`src/rtl/riscv_pkg.sv`:
```
// Shared RV32 constants for the execute-stage branch logic.
package riscv_pkg;

    localparam int XLEN_DEF = 32;
    localparam int PC_INCR  = 4;

    localparam logic [2:0] F3_BEQ  = 3'b000;
    localparam logic [2:0] F3_BNE  = 3'b001;
    localparam logic [2:0] F3_BLT  = 3'b100;
    localparam logic [2:0] F3_BGE  = 3'b101;
    localparam logic [2:0] F3_BLTU = 3'b110;
    localparam logic [2:0] F3_BGEU = 3'b111;

endpackage

```
`src/rtl/branch_cond_eval.sv`:
```
// Branch condition from the flags of op1-op2 (SUB); carry=1 means no borrow.
module branch_cond_eval
    import riscv_pkg::*;
(
    input  logic [2:0] funct3,
    input  logic       carry,
    input  logic       zero,
    input  logic       negative,
    input  logic       overflow,
    output logic       cond
);

    always_comb begin
        cond = 1'b0;
        case (funct3)
            F3_BEQ:  cond = zero;
            F3_BNE:  cond = !zero;
            F3_BLT:  cond = negative ^ overflow;
            F3_BGE:  cond = !(negative ^ overflow);
            F3_BLTU: cond = !carry;
            F3_BGEU: cond = carry;
            default: cond = 1'b0;
        endcase
    end

endmodule

```
`src/rtl/ex_branch_resolve_stage.sv`:
```
// EX-stage branch resolution: issues a one-cycle redirect, holds a flush window
// that swallows wrong-path beats, and registers survivors into the EX/MEM slot.
module ex_branch_resolve_stage
    import riscv_pkg::*;
#(
    parameter int FLUSH_CYCLES = 2,
    parameter int XLEN         = XLEN_DEF
) (
    input  logic            clk,
    input  logic            rst_n,
    input  logic            in_valid,
    output logic            in_ready,
    input  logic [XLEN-1:0] in_pc,
    input  logic [XLEN-1:0] in_imm,
    input  logic            in_is_branch,
    input  logic            in_is_jal,
    input  logic [2:0]      in_funct3,
    input  logic [4:0]      in_rd,
    input  logic            in_reg_write,
    input  logic [XLEN-1:0] alu_result,
    input  logic            carry_flag,
    input  logic            zero_flag,
    input  logic            negative_flag,
    input  logic            overflow_flag,
    output logic            out_valid,
    input  logic            out_ready,
    output logic [XLEN-1:0] out_result,
    output logic [4:0]      out_rd,
    output logic            out_reg_write,
    output logic [XLEN-1:0] out_pc,
    output logic            redirect_valid,
    output logic [XLEN-1:0] redirect_pc,
    output logic            flush
);

    localparam int CNT_W = (FLUSH_CYCLES < 1) ? 1 : $clog2(FLUSH_CYCLES + 1);

    logic            cond;
    logic            taken;
    logic            accept;
    logic            load;

    logic            valid_q, valid_d;
    logic [XLEN-1:0] result_q, result_d;
    logic [4:0]      rd_q, rd_d;
    logic            reg_write_q, reg_write_d;
    logic [XLEN-1:0] pc_q, pc_d;
    logic            redir_valid_q, redir_valid_d;
    logic [XLEN-1:0] redir_pc_q, redir_pc_d;
    logic [CNT_W-1:0] cnt_q, cnt_d;

    branch_cond_eval u_cond (
        .funct3   (in_funct3),
        .carry    (carry_flag),
        .zero     (zero_flag),
        .negative (negative_flag),
        .overflow (overflow_flag),
        .cond     (cond)
    );

    assign taken    = in_is_jal | (in_is_branch & cond);
    assign in_ready = !valid_q | out_ready;
    assign accept   = in_valid & in_ready;
    // Beats accepted inside the flush window are wrong-path: consumed, never loaded.
    assign load     = accept & (cnt_q == '0);

    always_comb begin
        valid_d       = valid_q;
        result_d      = result_q;
        rd_d          = rd_q;
        reg_write_d   = reg_write_q;
        pc_d          = pc_q;
        redir_valid_d = 1'b0;
        redir_pc_d    = redir_pc_q;
        cnt_d         = cnt_q;

        if (cnt_q != '0) begin
            cnt_d = cnt_q - CNT_W'(1);
        end

        if (load) begin
            valid_d     = 1'b1;
            result_d    = in_is_jal ? (in_pc + XLEN'(PC_INCR)) : alu_result;
            rd_d        = in_rd;
            reg_write_d = in_reg_write & !in_is_branch;
            pc_d        = in_pc;
            if (taken) begin
                redir_valid_d = 1'b1;
                redir_pc_d    = in_pc + in_imm;
                cnt_d         = CNT_W'(FLUSH_CYCLES);
            end
        end else if (out_ready) begin
            valid_d = 1'b0;
        end
    end

    always_ff @(posedge clk) begin
        if (!rst_n) begin
            valid_q       <= 1'b0;
            result_q      <= '0;
            rd_q          <= '0;
            reg_write_q   <= 1'b0;
            pc_q          <= '0;
            redir_valid_q <= 1'b0;
            redir_pc_q    <= '0;
            cnt_q         <= '0;
        end else begin
            valid_q       <= valid_d;
            result_q      <= result_d;
            rd_q          <= rd_d;
            reg_write_q   <= reg_write_d;
            pc_q          <= pc_d;
            redir_valid_q <= redir_valid_d;
            redir_pc_q    <= redir_pc_d;
            cnt_q         <= cnt_d;
        end
    end

    assign out_valid      = valid_q;
    assign out_result     = result_q;
    assign out_rd         = rd_q;
    assign out_reg_write  = reg_write_q;
    assign out_pc         = pc_q;
    assign redirect_valid = redir_valid_q;
    assign redirect_pc    = redir_pc_q;
    assign flush          = (cnt_q != '0);

endmodule

```
`config.mk`:
```
export PLATFORM = asap7
export DESIGN_NAME = ex_branch_resolve_stage
export DESIGN_NICKNAME = d
export VERILOG_FILES = /design/src/rtl/riscv_pkg.sv /design/src/rtl/branch_cond_eval.sv /design/src/rtl/ex_branch_resolve_stage.sv
export SDC_FILE = /design/constraint.sdc
export NUM_CORES = 1
export LEC_CHECK = 0
export BUFFER_PORTS_ARGS = -buffer_cell BUFx2_ASAP7_75t_R
export CORE_MARGIN = 3
export CORE_UTILIZATION = 40
export CORNER = TC
export DETAILED_ROUTE_END_ITERATION = 10
export PLACE_DENSITY_LB_ADDON = 0.25
export SLEW_MARGIN = 15
export SYNTH_ARGS = -nofsm -noshare
export SYNTH_HDL_FRONTEND = slang
export SYNTH_SLANG_ARGS = --single-unit
export TNS_END_PERCENT = 5
```
`constraint.sdc`:
```
# times in ps, capacitances in fF
create_clock -name clk -period 370 [get_ports clk]
set_clock_uncertainty 15 [all_clocks]
set_input_delay 74 -clock clk [delete_from_list [all_inputs] [get_ports clk]]
set_output_delay 74 -clock clk [all_outputs]
set_load 0.5 [all_outputs]
```
Word-level counts from Yosys, hierarchy flattened:

Cells that the tools add are included.

* bitwise logic cells: 7
* multiplexer cells: 8
* add/sub/neg operators: 3
* eq/ne operators: 5
* reduce and logical (&&, ||, !) cells: 11

Operator list (count)
* 32-bit by 3-bit adder with 32-bit output, second input constant: 1
* 32-bit adder: 1
* 32-bit 2-to-1 mux: 1
* 3-bit equality test, second input constant: 4
* 2-bit 2-to-1 mux: 3
* 1-bit case mux with 6 select lines: 1
* 1-bit zero test: 5
* 1-bit AND: 4
* 2-bit AND reduction: 2
* 2-bit nonzero test: 2
* 3-bit by 1-bit equality test with 1-bit output, second input constant: 1
* 3-bit zero test: 1
* 1-bit 2-to-1 mux: 3
* 2-bit zero test: 1
* 1-bit OR: 2
* 2-bit by 1-bit subtractor with 2-bit output, second input constant: 1
* 1-bit bitwise XOR: 1

* word-level logic and storage cells: 42
* output and inout port bits: 106
* register bits: 106
* bits of input ports: 115

Depth between registers and ports, before layout:

Gate-level depths: netlist of the first run.

* depth after elaboration: 7
* gate-level depth with buffers: 10
* gate-level depth less buffers: 10

Cells and area by module:

From an unflattened synthesis of the first run, not the netlist that was laid out.

* cell total of the unflattened synthesis: 932
* area total of the unflattened synthesis: 112.587 um^2

By module, submodules not included
* ex_branch_resolve_stage: instances 1, area each 111.275 um^2, cells an instance 920, seq. area each 30.910 um^2
* branch_cond_eval: instances 1, area each 1.312 um^2, cells an instance 12, seq. area each 0.000 um^2

Least setup slack after synthesis of the first run:

Ideal clock, no wire load.

* path type: input-to-reg
* from: in in_pc[6]
* to: reg result_q[26], in the netlist out_result[26]
* stages on the path: 9
* slack: -14.2 ps
* setup time: 5.7 ps
* buffers on the path: 1
* required time: 349.3 ps
* arrival: 363.5 ps
* cells stage by stage: BUFx2 > AND4x1 > AND4x2 > AND5x2 > AND3x1 > XNOR2x1 > NAND2x1 > OA211x2 > OA21x2

* longest elaborated chain between the ends: 2

Ends and longest elaborated chain
* start: declaration: line ex_branch_resolve_stage.sv:13 `input logic [XLEN-1:0] in_pc,`
* 32-bit by 3-bit adder with 32-bit output: line ex_branch_resolve_stage.sv:83 `result_d = in_is_jal ? (in_pc + XLEN'(PC_INCR)) : alu_result;`
* 32-bit 2-to-1 mux: line ex_branch_resolve_stage.sv:83
* end signal: assignment: line ex_branch_resolve_stage.sv:109 `result_q <= result_d;`
* end: declaration: line ex_branch_resolve_stage.sv:44 `logic [XLEN-1:0] result_q, result_d;`

No other way between the ends.
A chain may end at the register's enable or synchronous reset.

Final worst setup path of the first run:

* from: reg valid_q, in the netlist out_valid
* to: out in_ready

* longest elaborated chain between the ends: 2

Ends and longest elaborated chain
* start: declaration: line ex_branch_resolve_stage.sv:43 `logic valid_q, valid_d;`
* start signal: assignment: line ex_branch_resolve_stage.sv:108 `valid_q <= valid_d;`
* 1-bit zero test: line ex_branch_resolve_stage.sv:62 `assign in_ready = !valid_q | out_ready;`
* 1-bit OR: line ex_branch_resolve_stage.sv:62
* end: declaration: line ex_branch_resolve_stage.sv:12 `output logic in_ready,`

No other way between the ends.

==> results of run 1 <==
-- metrics by stage --
step	worst slack, ps	std cells	hold WS, ps	area, sq um	total power (uW)
finish	31.7	1272	14.4	134	961
floorplan	-8.09	876	35.7	108	660
global route	19.8	1272	8.80	134	996
detailed placement	-35.3	1256	37.2	132	784
global placement	-31.6	1256	37.2	132	783
CTS	31.7	1272	11.7	134	970
-- kinds of logic after synthesis --
| kind of cell | Yosys count | share of synthesized area [%] |
|---|---|---|
| and+or+nand+nor | 208 | 17.7 |
| buffers and inverters | 178 | 9.11 |
| adders and majority gates | 11 | 1.41 |
| AOI/OAI and AO/OA | 291 | 30.8 |
| DFF | 106 | 28.7 |
| xor gates and xnor gates | 82 | 12.2 |
-- flip-flops by register name (all words and copies together), names as in the netlist --
| register | count |
|---|---|
| out_pc | 32 |
| out_valid | 1 |
| redirect_pc | 32 |
| cnt_q | 2 |
| redirect_valid | 1 |
| out_result | 32 |
| out_reg_write | 1 |
| out_rd | 5 |
-- placed cells by master, fill, tap and decap left out, types with 10 or more instances in the layout --
| cell type | instances |
|---|---|
| BUFx2 | 221 |
| BUFx3 | 94 |
| OA21x2 | 16 |
| AND3x1 | 34 |
| AND2x2 | 55 |
| XNOR2x2 | 40 |
| INVx1 | 117 |
| OA211x2 | 106 |
| MAJx2 | 10 |
| DFFHQNx1 | 106 |
| NOR2x1 | 12 |
| AO21x1 | 102 |
| OR2x2 | 22 |
| XOR2x2 | 41 |
| NAND2x1 | 50 |
| AND4x1 | 16 |
| AOI211x1 | 15 |
-- power by group through the flow --
stage | clock network, uW | registers (uW) | logic, uW
CTS | 199 | 394 | 376
floorplan | 0 | 407 | 253
detailed placement | 0 | 409 | 375
finish | 196 | 394 | 371
global route | 208 | 396 | 392
global placement | 0 | 409 | 374
-- final cells by class --
type                       count  share of cell area (%)
clock inverter                 6                   0.816
sequential                   106                    23.1
tap                          118                    2.57
inverter                     117                    3.82
clock buffer                  10                   0.740
multi-input combinational    592                    49.9
timing repair buffer         323                    19.1
-- final timing paths --
path,startpoint,end,slack (ps),depth (start not counted)
worst min-delay path,in_rd[4],out_rd[4],14,2
worst min register to register,redirect_pc[29],redirect_pc[29],36,1
worst max register to register,cnt_q[1],redirect_pc[22],58,6
worst max-delay path,out_valid,in_ready,32,3
-- worst reg2reg max path, delay by kind of cell, from the launching register on --
kind	cells	stage delay [ps]
DFF	1	71
buffers and inverters	1	37
AOI/OAI and AO/OA	2	52
and+or+nand+nor	3	122
-- metal layers --
| metal | share of wire, % | routed length (um) | vias up |
|---|---|---|---|
| M1 | - | - | 3560 |
| M2 | 36 | 1190 | 4839 |
| M3 | 43 | 1440 | 500 |
| M4 | 14 | 476 | 123 |
| M5 | 6.2 | 207 | 2 |
| M6 | 0 | 0 | 0 |
| M7 | 0 | 0 | - |
==> flow_metrics.tcl, run 1 <==
set metrics [dict create \
    first_iter_violations 262 \
    yosysSeqAreaShare_pct 28.7 \
    synth_common_cells "117 x INVx1, 106 x DFFHQNx1, 106 x OA211x2" \
    die_h_um 22.4 \
    max_freq_ghz 2.96 \
    crit_arrival_ps 249 \
    dp_hpwl_um 2730 \
    use_m4_pct 5.02 \
    cts_resized 0 \
    swShare_pct 32.6 \
    root_buffer "BUFx4" \
    dieArea_sq_um 502 \
    grt.busiest_layer "M2" \
    p_seq_share_pct 41.0 \
    leakage_uw 0.115 \
    hold_viol 0 \
    dieWidth_um 22.4 \
    wl_per_cell_um 2.61 \
    cp_slowest_stage_delay_ps 60 \
    p_int_uw 648 \
    synth.area.top_cells "DFFHQNx1 29%, OA211x2 11%, AO21x1 8.5%" \
    setup_tns_ps 0 \
    vias 9024 \
    vias_per_cell 7.09 \
    p_comb_share_pct 38.6 \
    ir_drop_mv 3.53 \
    postCtsSetupBuffers 0 \
    slew_headroom_pct 51.7 \
    async_flop_share_pct 0 \
    period_minus_slack_ps 338 \
    drv_cap 0 \
    initial_core_util_pct 41.3 \
    ys.warnings.count 1 \
    min_path_type "primary input to flip-flop" \
    numCtsBuffers 9 \
    rsz0062_at_grt "no" \
    ys_seq_elements 106 \
    maxSlewViolCount 0 \
    cts_buffer_depth 2 \
    critPathMaxFanout 17 \
    cts.sinks 106 \
    setup_violations 0 \
    ios 221 \
    layout-drive-gt1-share_pct 55.7 \
    drtPass1Iterations 4 \
    cp_slowest_cell "DFFHQNx1" \
    htreeDepth 3 \
    synth.top_cell.area_share_pct 28.7 \
    powerDensity_nw_per_um2 7170 \
    required_ps 281 \
    grtUsageTotal_pct 7.65 \
    crit_family "buffers and inverters" \
    syn_area_sq_um 108 \
    core_area_sq_um 261 \
    ant_nets 0 \
    syn_to_final_growth_pct 24.6 \
    antenna_cells 0 \
    ctsHoldBuffers 0 \
    synth_nets 992 \
    synth_flop_cell "DFFHQNx1" \
    cts_tree "built" \
    drc_errors 0 \
    use_m3_pct 14.2 \
    fillers 1486 \
    synth_area_leader_cell "DFFHQNx1" \
    nets 1265 \
    grt_pass1_wl_um 4820 \
    synth_cell_type_count 40 \
    syn_area_per_cell_sq_um 0.123 \
    status "finished clean" \
    crit_chain "OR2x2 -> BUFx3 -> BUFx2" \
    use_m2_pct 15.3 \
    routabilityCongestion 0.556 \
    worst_pin_slew_ps 154 \
    clkTransAtPathRegs_ps 36 \
    syn_inst 876 \
    p_switching_uw 313 \
    end_kind "output pin" \
    postLayoutCoreUtil_pct 51.4 \
    grt_pass1_vias 8294 \
    numPortBuffers 220 \
    multi_input_area_sq_um 66.9 \
    finalCritPeriodShare_pct 91.4 \
    grt_max_degree 87 \
    insertion_delay_ps 69 \
    grt_remaining_overflow 0 \
    synth.most_common_cell "INVx1" \
    worst-path-buf-inv 2 \
    critical_path_class "flip-flop to output pin" \
    routed_wl_um 3310 \
    p_clk_share_pct 20.4 \
    rows 59 \
    regArea_sq_um 30.9 \
    worstSetupStartpointType "flip-flop" \
]
No activity file was read; power rests on OpenSTA's default activity.
==> run 2: changes to the inputs <==
- CTS_BUF_LIST: default -> BUFx8_ASAP7_75t_R
==> run 2 against run 1 <==
  * Via count down 0.61%
  * Setup slack worse by 7.3 ps
  * First-iteration DRC count down 4.2%
  * Critical path type is now primary input to flip-flop
  * Cell count unchanged
  * Critical path depth up 8
  * Worst hold slack better by 16 ps
  * Total power up 4.4%
  * Maximum frequency down 2.1%
  * Combinational power about the same
==> flow_metrics.tcl, run 2 (synthesized netlist as in run 1, its figures left out) <==
set metrics [dict create \
    numCtsBuffers 9 \
    hold_ws_ps 30.1 \
    hold_viol 0 \
    layout-drive-gt1-share_pct 55.6 \
    postCtsSetupBuffers 0 \
    wl_per_cell_um 2.61 \
    cp_slowest_cell "AO32x1" \
    fillers 1478 \
    grt_remaining_overflow 0 \
    drv_cap 0 \
    vias_per_cell 7.05 \
    layout_common_cells "220 x BUFx2, 118 x INVx1, 106 x OA211x2, 106 x DFFHQNx1, 102 x AO21x1" \
    max_freq_ghz 2.89 \
    top_layer "M6" \
    critical_path_class "primary input to flip-flop" \
    cts.sinks 106 \
    wl_m4_um 472 \
    ant_nets 0 \
    rsz0062_at_grt "no" \
    rows 59 \
    dieArea_sq_um 502 \
    grt_pass1_wl_um 4830 \
    worstSetupStartpointType "primary input" \
    cts_tree "built" \
    status "finished clean" \
    m3_length_um 1440 \
    ctsHoldBuffers 0 \
    slew_headroom_pct 53.4 \
    critPathMaxFanout 3 \
    end_kind "flip-flop" \
    vias 8969 \
    first_iter_violations 251 \
    crit_chain "BUFx2 -> AND2x4 -> FAx1 -> INVx1 -> MAJx2 -> AO32x1 -> AO21x1 -> AO21x1 -> AO21x1 -> AND5x1 -> OR4x1" \
    crit_family "compound AO/OA/AOI/OAI gates" \
    grt_max_degree 87 \
    setup_violations 0 \
    core_area_sq_um 261 \
    ios 221 \
    routed_wl_um 3320 \
    ir_drop_mv 3.96 \
    cts_resized 0 \
    setup_tns_ps 0 \
    initial_core_util_pct 41.3 \
    p_clk_share_pct 23.6 \
    grtUsageTotal_pct 7.68 \
    nets 1265 \
    swShare_pct 31.6 \
    worst_pin_slew_ps 149 \
    dieWidth_um 22.4 \
    cp_slowest_stage_delay_ps 39 \
    period_minus_slack_ps 346 \
    htreeDepth 3 \
    root_buffer "BUFx8" \
    worst-path-buf-inv 2 \
    cts_buffer_depth 2 \
    p_comb_share_pct 37.0 \
    maxSlewViolCount 0 \
    wl_m2_um 1190 \
    p_seq_share_pct 39.4 \
    required_ps 406 \
    insertion_delay_ps 58 \
    finalCritPeriodShare_pct 93.4 \
    clkTransAtPathRegs_ps 23 \
    p_switching_uw 317 \
    routabilityCongestion 0.556 \
    die_h_um 22.4 \
    grt_pass1_vias 8298 \
    crit_arrival_ps 382 \
    leakage_uw 0.116 \
    cp_common_cell "AO21x1" \
    powerDensity_nw_per_um2 7450 \
    drtPass1Iterations 4 \
    final_common_cell "BUFx2" \
    syn_to_final_growth_pct 25.2 \
    drc_errors 0 \
    dp_hpwl_um 2730 \
    power_uw 1000 \
    antenna_cells 0 \
    numPortBuffers 220 \
    p_int_uw 686 \
    min_path_type "primary input to flip-flop" \
]
-- run 2: final timing paths --
| path | startpoint | to | slack [ps] | cells past startpoint |
|---|---|---|---|---|
| worst min-delay path | in_rd[4] | out_rd[4] | 30 | 2 |
| worst max register to register | cnt_q[1] | redirect_pc[22] | 60 | 6 |
| worst max-delay path | in_pc[0] | redirect_pc[28] | 24 | 11 |
| worst min register to register | redirect_pc[27] | redirect_pc[27] | 37 | 1 |
-- run 2: layout make-up --
| type | instances | area (sq um) | area share, % |
|---|---|---|---|
| flip-flops and latches | 106 | 30.9 | 23.0 |
| inverters | 117 | 5.12 | 3.80 |
| clock inverters | 7 | 1.14 | 0.844 |
| clock buffers | 9 | 1.57 | 1.17 |
| multi-input cells | 592 | 66.9 | 49.7 |
| repair buffers | 323 | 25.6 | 19.0 |
| well taps | 118 | 3.44 | 2.55 |
-- run 2: power groups by stage --
stage	Combinational [uW]	Sequential [uW]	Clock (uW)
6_report	371	395	236
5_1_grt	392	397	249
4_1_cts	376	396	240
3_5_place_dp	375	409	0
3_3_place_gp	374	409	0
2_1_floorplan	253	407	0
-- run 2: routing by layer --
layer	vias up	global-route usage [%]
M5	4	3.23
M7	-	0
M3	490	14.2
M1	3560	-
M6	0	0
M4	127	5.02
M2	4788	15.3
-- run 2: through the flow --
stage | std cells | setup slack [ps] | utilization [%] | area [sq um]
finish | 1272 | 24.4 | 51.7 | 135
global route | 1272 | 15.5 | 51.7 | 135
global placement | 1256 | -31.6 | 50.6 | 132
detailed placement | 1256 | -35.3 | 50.6 | 132
floorplan | 876 | -8.09 | - | 108
CTS | 1272 | 28.3 | 51.7 | 135
==> run 3: changes to the inputs <==
- CORE_UTILIZATION: 40 -> 35
- RECOVER_POWER: default -> 50
==> run 3 against run 2 <==
  * First-iteration DRC count decreased by 35%
  * Critical path depth stayed put
  * Sequential share of layout area hardly changed
  * Critical endpoint unchanged
  * Largest cell class unchanged
==> flow_metrics.tcl, run 3 (synthesized netlist as in run 1, its figures left out) <==
set metrics [dict create \
    insertion_delay_ps 59 \
    min_to "out_rd[4]" \
    period_minus_slack_ps 347 \
    ant_nets 0 \
    ctsHoldBuffers 0 \
    p_int_uw 685 \
    dieWidth_um 23.5 \
    grt_pass1_vias 8340 \
    postLayoutCoreUtil_pct 44.6 \
    hold_viol 0 \
    antenna_cells 0 \
    final_common_cell "BUFx2" \
    rows 64 \
    grt_max_degree 65 \
    r2r-start "cnt_q[1]" \
    rr_worst_depth 6 \
    grt_remaining_overflow 0 \
    leakage_uw 0.116 \
    ios 221 \
    power_uw 1010 \
    layout_common_cells "222 x BUFx2, 118 x INVx1, 106 x OA211x2, 106 x DFFHQNx1, 102 x AO21x1" \
    syn_to_final_growth_pct 25.5 \
    routabilityCongestion 0.564 \
    numCtsBuffers 9 \
    root_buffer "BUFx8" \
    status "finished clean" \
    critPathMaxFanout 3 \
    slew_headroom_pct 21.6 \
    vias_per_cell 7.08 \
    fillers 1691 \
    layout-drive-gt1-share_pct 55.6 \
    cts_buffer_depth 2 \
    postCtsSetupBuffers 0 \
    worstSetupStartpointType "primary input" \
    max_freq_ghz 2.88 \
    crit_arrival_ps 384 \
    ir_drop_mv 2.04 \
    critical_path_class "primary input to flip-flop" \
    drtPass1Iterations 4 \
    p_seq_share_pct 39.3 \
    hold_ws_ps 28.7 \
    core_area_sq_um 302 \
    placed_area_sq_um 132 \
    maxSlewViolCount 0 \
    rsz0062_at_grt "no" \
    drv_cap 0 \
    initial_core_util_pct 35.6 \
    p_switching_uw 320 \
    first_iter_violations 163 \
    routed_wl_um 3470 \
    die_h_um 23.5 \
    min_from "in_rd[4]" \
    hold_path_depth 2 \
    p_clk_share_pct 23.6 \
    swShare_pct 31.8 \
    htreeDepth 3 \
    min_path_type "primary input to flip-flop" \
    drc_errors 0 \
    dp_hpwl_um 2860 \
    cts_resized 0 \
    wl_per_cell_um 2.70 \
    setup_violations 0 \
    dieArea_sq_um 554 \
    powerDensity_nw_per_um2 7450 \
    cts_tree "built" \
    r2r_end "redirect_pc[20]" \
    worst_pin_slew_ps 251 \
    p_comb_share_pct 37.1 \
    numPortBuffers 220 \
    cts.sinks 106 \
    required_ps 407 \
    vias 9078 \
    grtUsageTotal_pct 7.30 \
    rrSetupSlack_ps 53 \
    fin_area_sq_um 135 \
    finalCritPeriodShare_pct 93.7 \
    grt_pass1_wl_um 5020 \
    clkTransAtPathRegs_ps 26 \
    end_kind "flip-flop" \
    nets 1265 \
]
-- run 3: layout make-up --
cell class | count | area (sq um) | share of cell area [%]
inverter | 117 | 5.12 | 3.79
timing repair buffer | 323 | 25.5 | 18.9
multi-input combinational | 592 | 66.9 | 49.6
clock inverter | 7 | 1.14 | 0.843
sequential | 106 | 30.9 | 22.9
tap | 128 | 3.73 | 2.77
clock buffer | 9 | 1.57 | 1.17
-- run 3: per-layer routing --
layer	wire length [um]	part of all wire, %	GRT usage [%]
M3	1500	43	13.2
M6	0	0	0
M2	1280	37	15.2
M5	224	6.5	3.03
M4	464	13	4.43
M7	0	0	0
-- run 3: worst max-delay path by stage --
stage | start | to | depth (start not counted)
finish | in_pc[0] | redirect_pc[28] | 11
global route | in_pc[0] | redirect_pc[28] | 11
CTS | in_pc[0] | redirect_pc[28] | 11
detailed placement | in_pc[0] | redirect_pc[24] | 11
global placement | in_pc[0] | redirect_pc[24] | 11
floorplan | in_pc[0] | redirect_pc[24] | 10
-- run 3: per-stage QoR --
| stage | setup slack (ps) | TNS, ps | cells |
|---|---|---|---|
| final | 23.2 | 0 | 1282 |
| after global routing | 20.3 | 0 | 1282 |
| after detailed placement | -33.6 | -458 | 1266 |
| after floorplan | -8.09 | -29.3 | 876 |
| after global placement | -33.3 | -429 | 1266 |
| after CTS | 30.7 | 0 | 1282 |
-- run 3: worst max-delay path, stage by stage --
cell and delay [ps]:
BUFx2 18, AND2x4 20, FAx1 26, INVx1 17
MAJx2 33, AO32x1 41, AO21x1 29, AO21x1 29
AO21x1 31, AND5x1 28, OR4x1 35
-- run 3: power groups by stage --
stage                     Clock, uW  Sequential [uW]  Combinational (uW)
after floorplan                   0              407                 253
after global placement            0              409                 375
after detailed placement          0              409                 376
after CTS                       242              395                 377
after global routing            251              397                 394
final                           237              395                 373
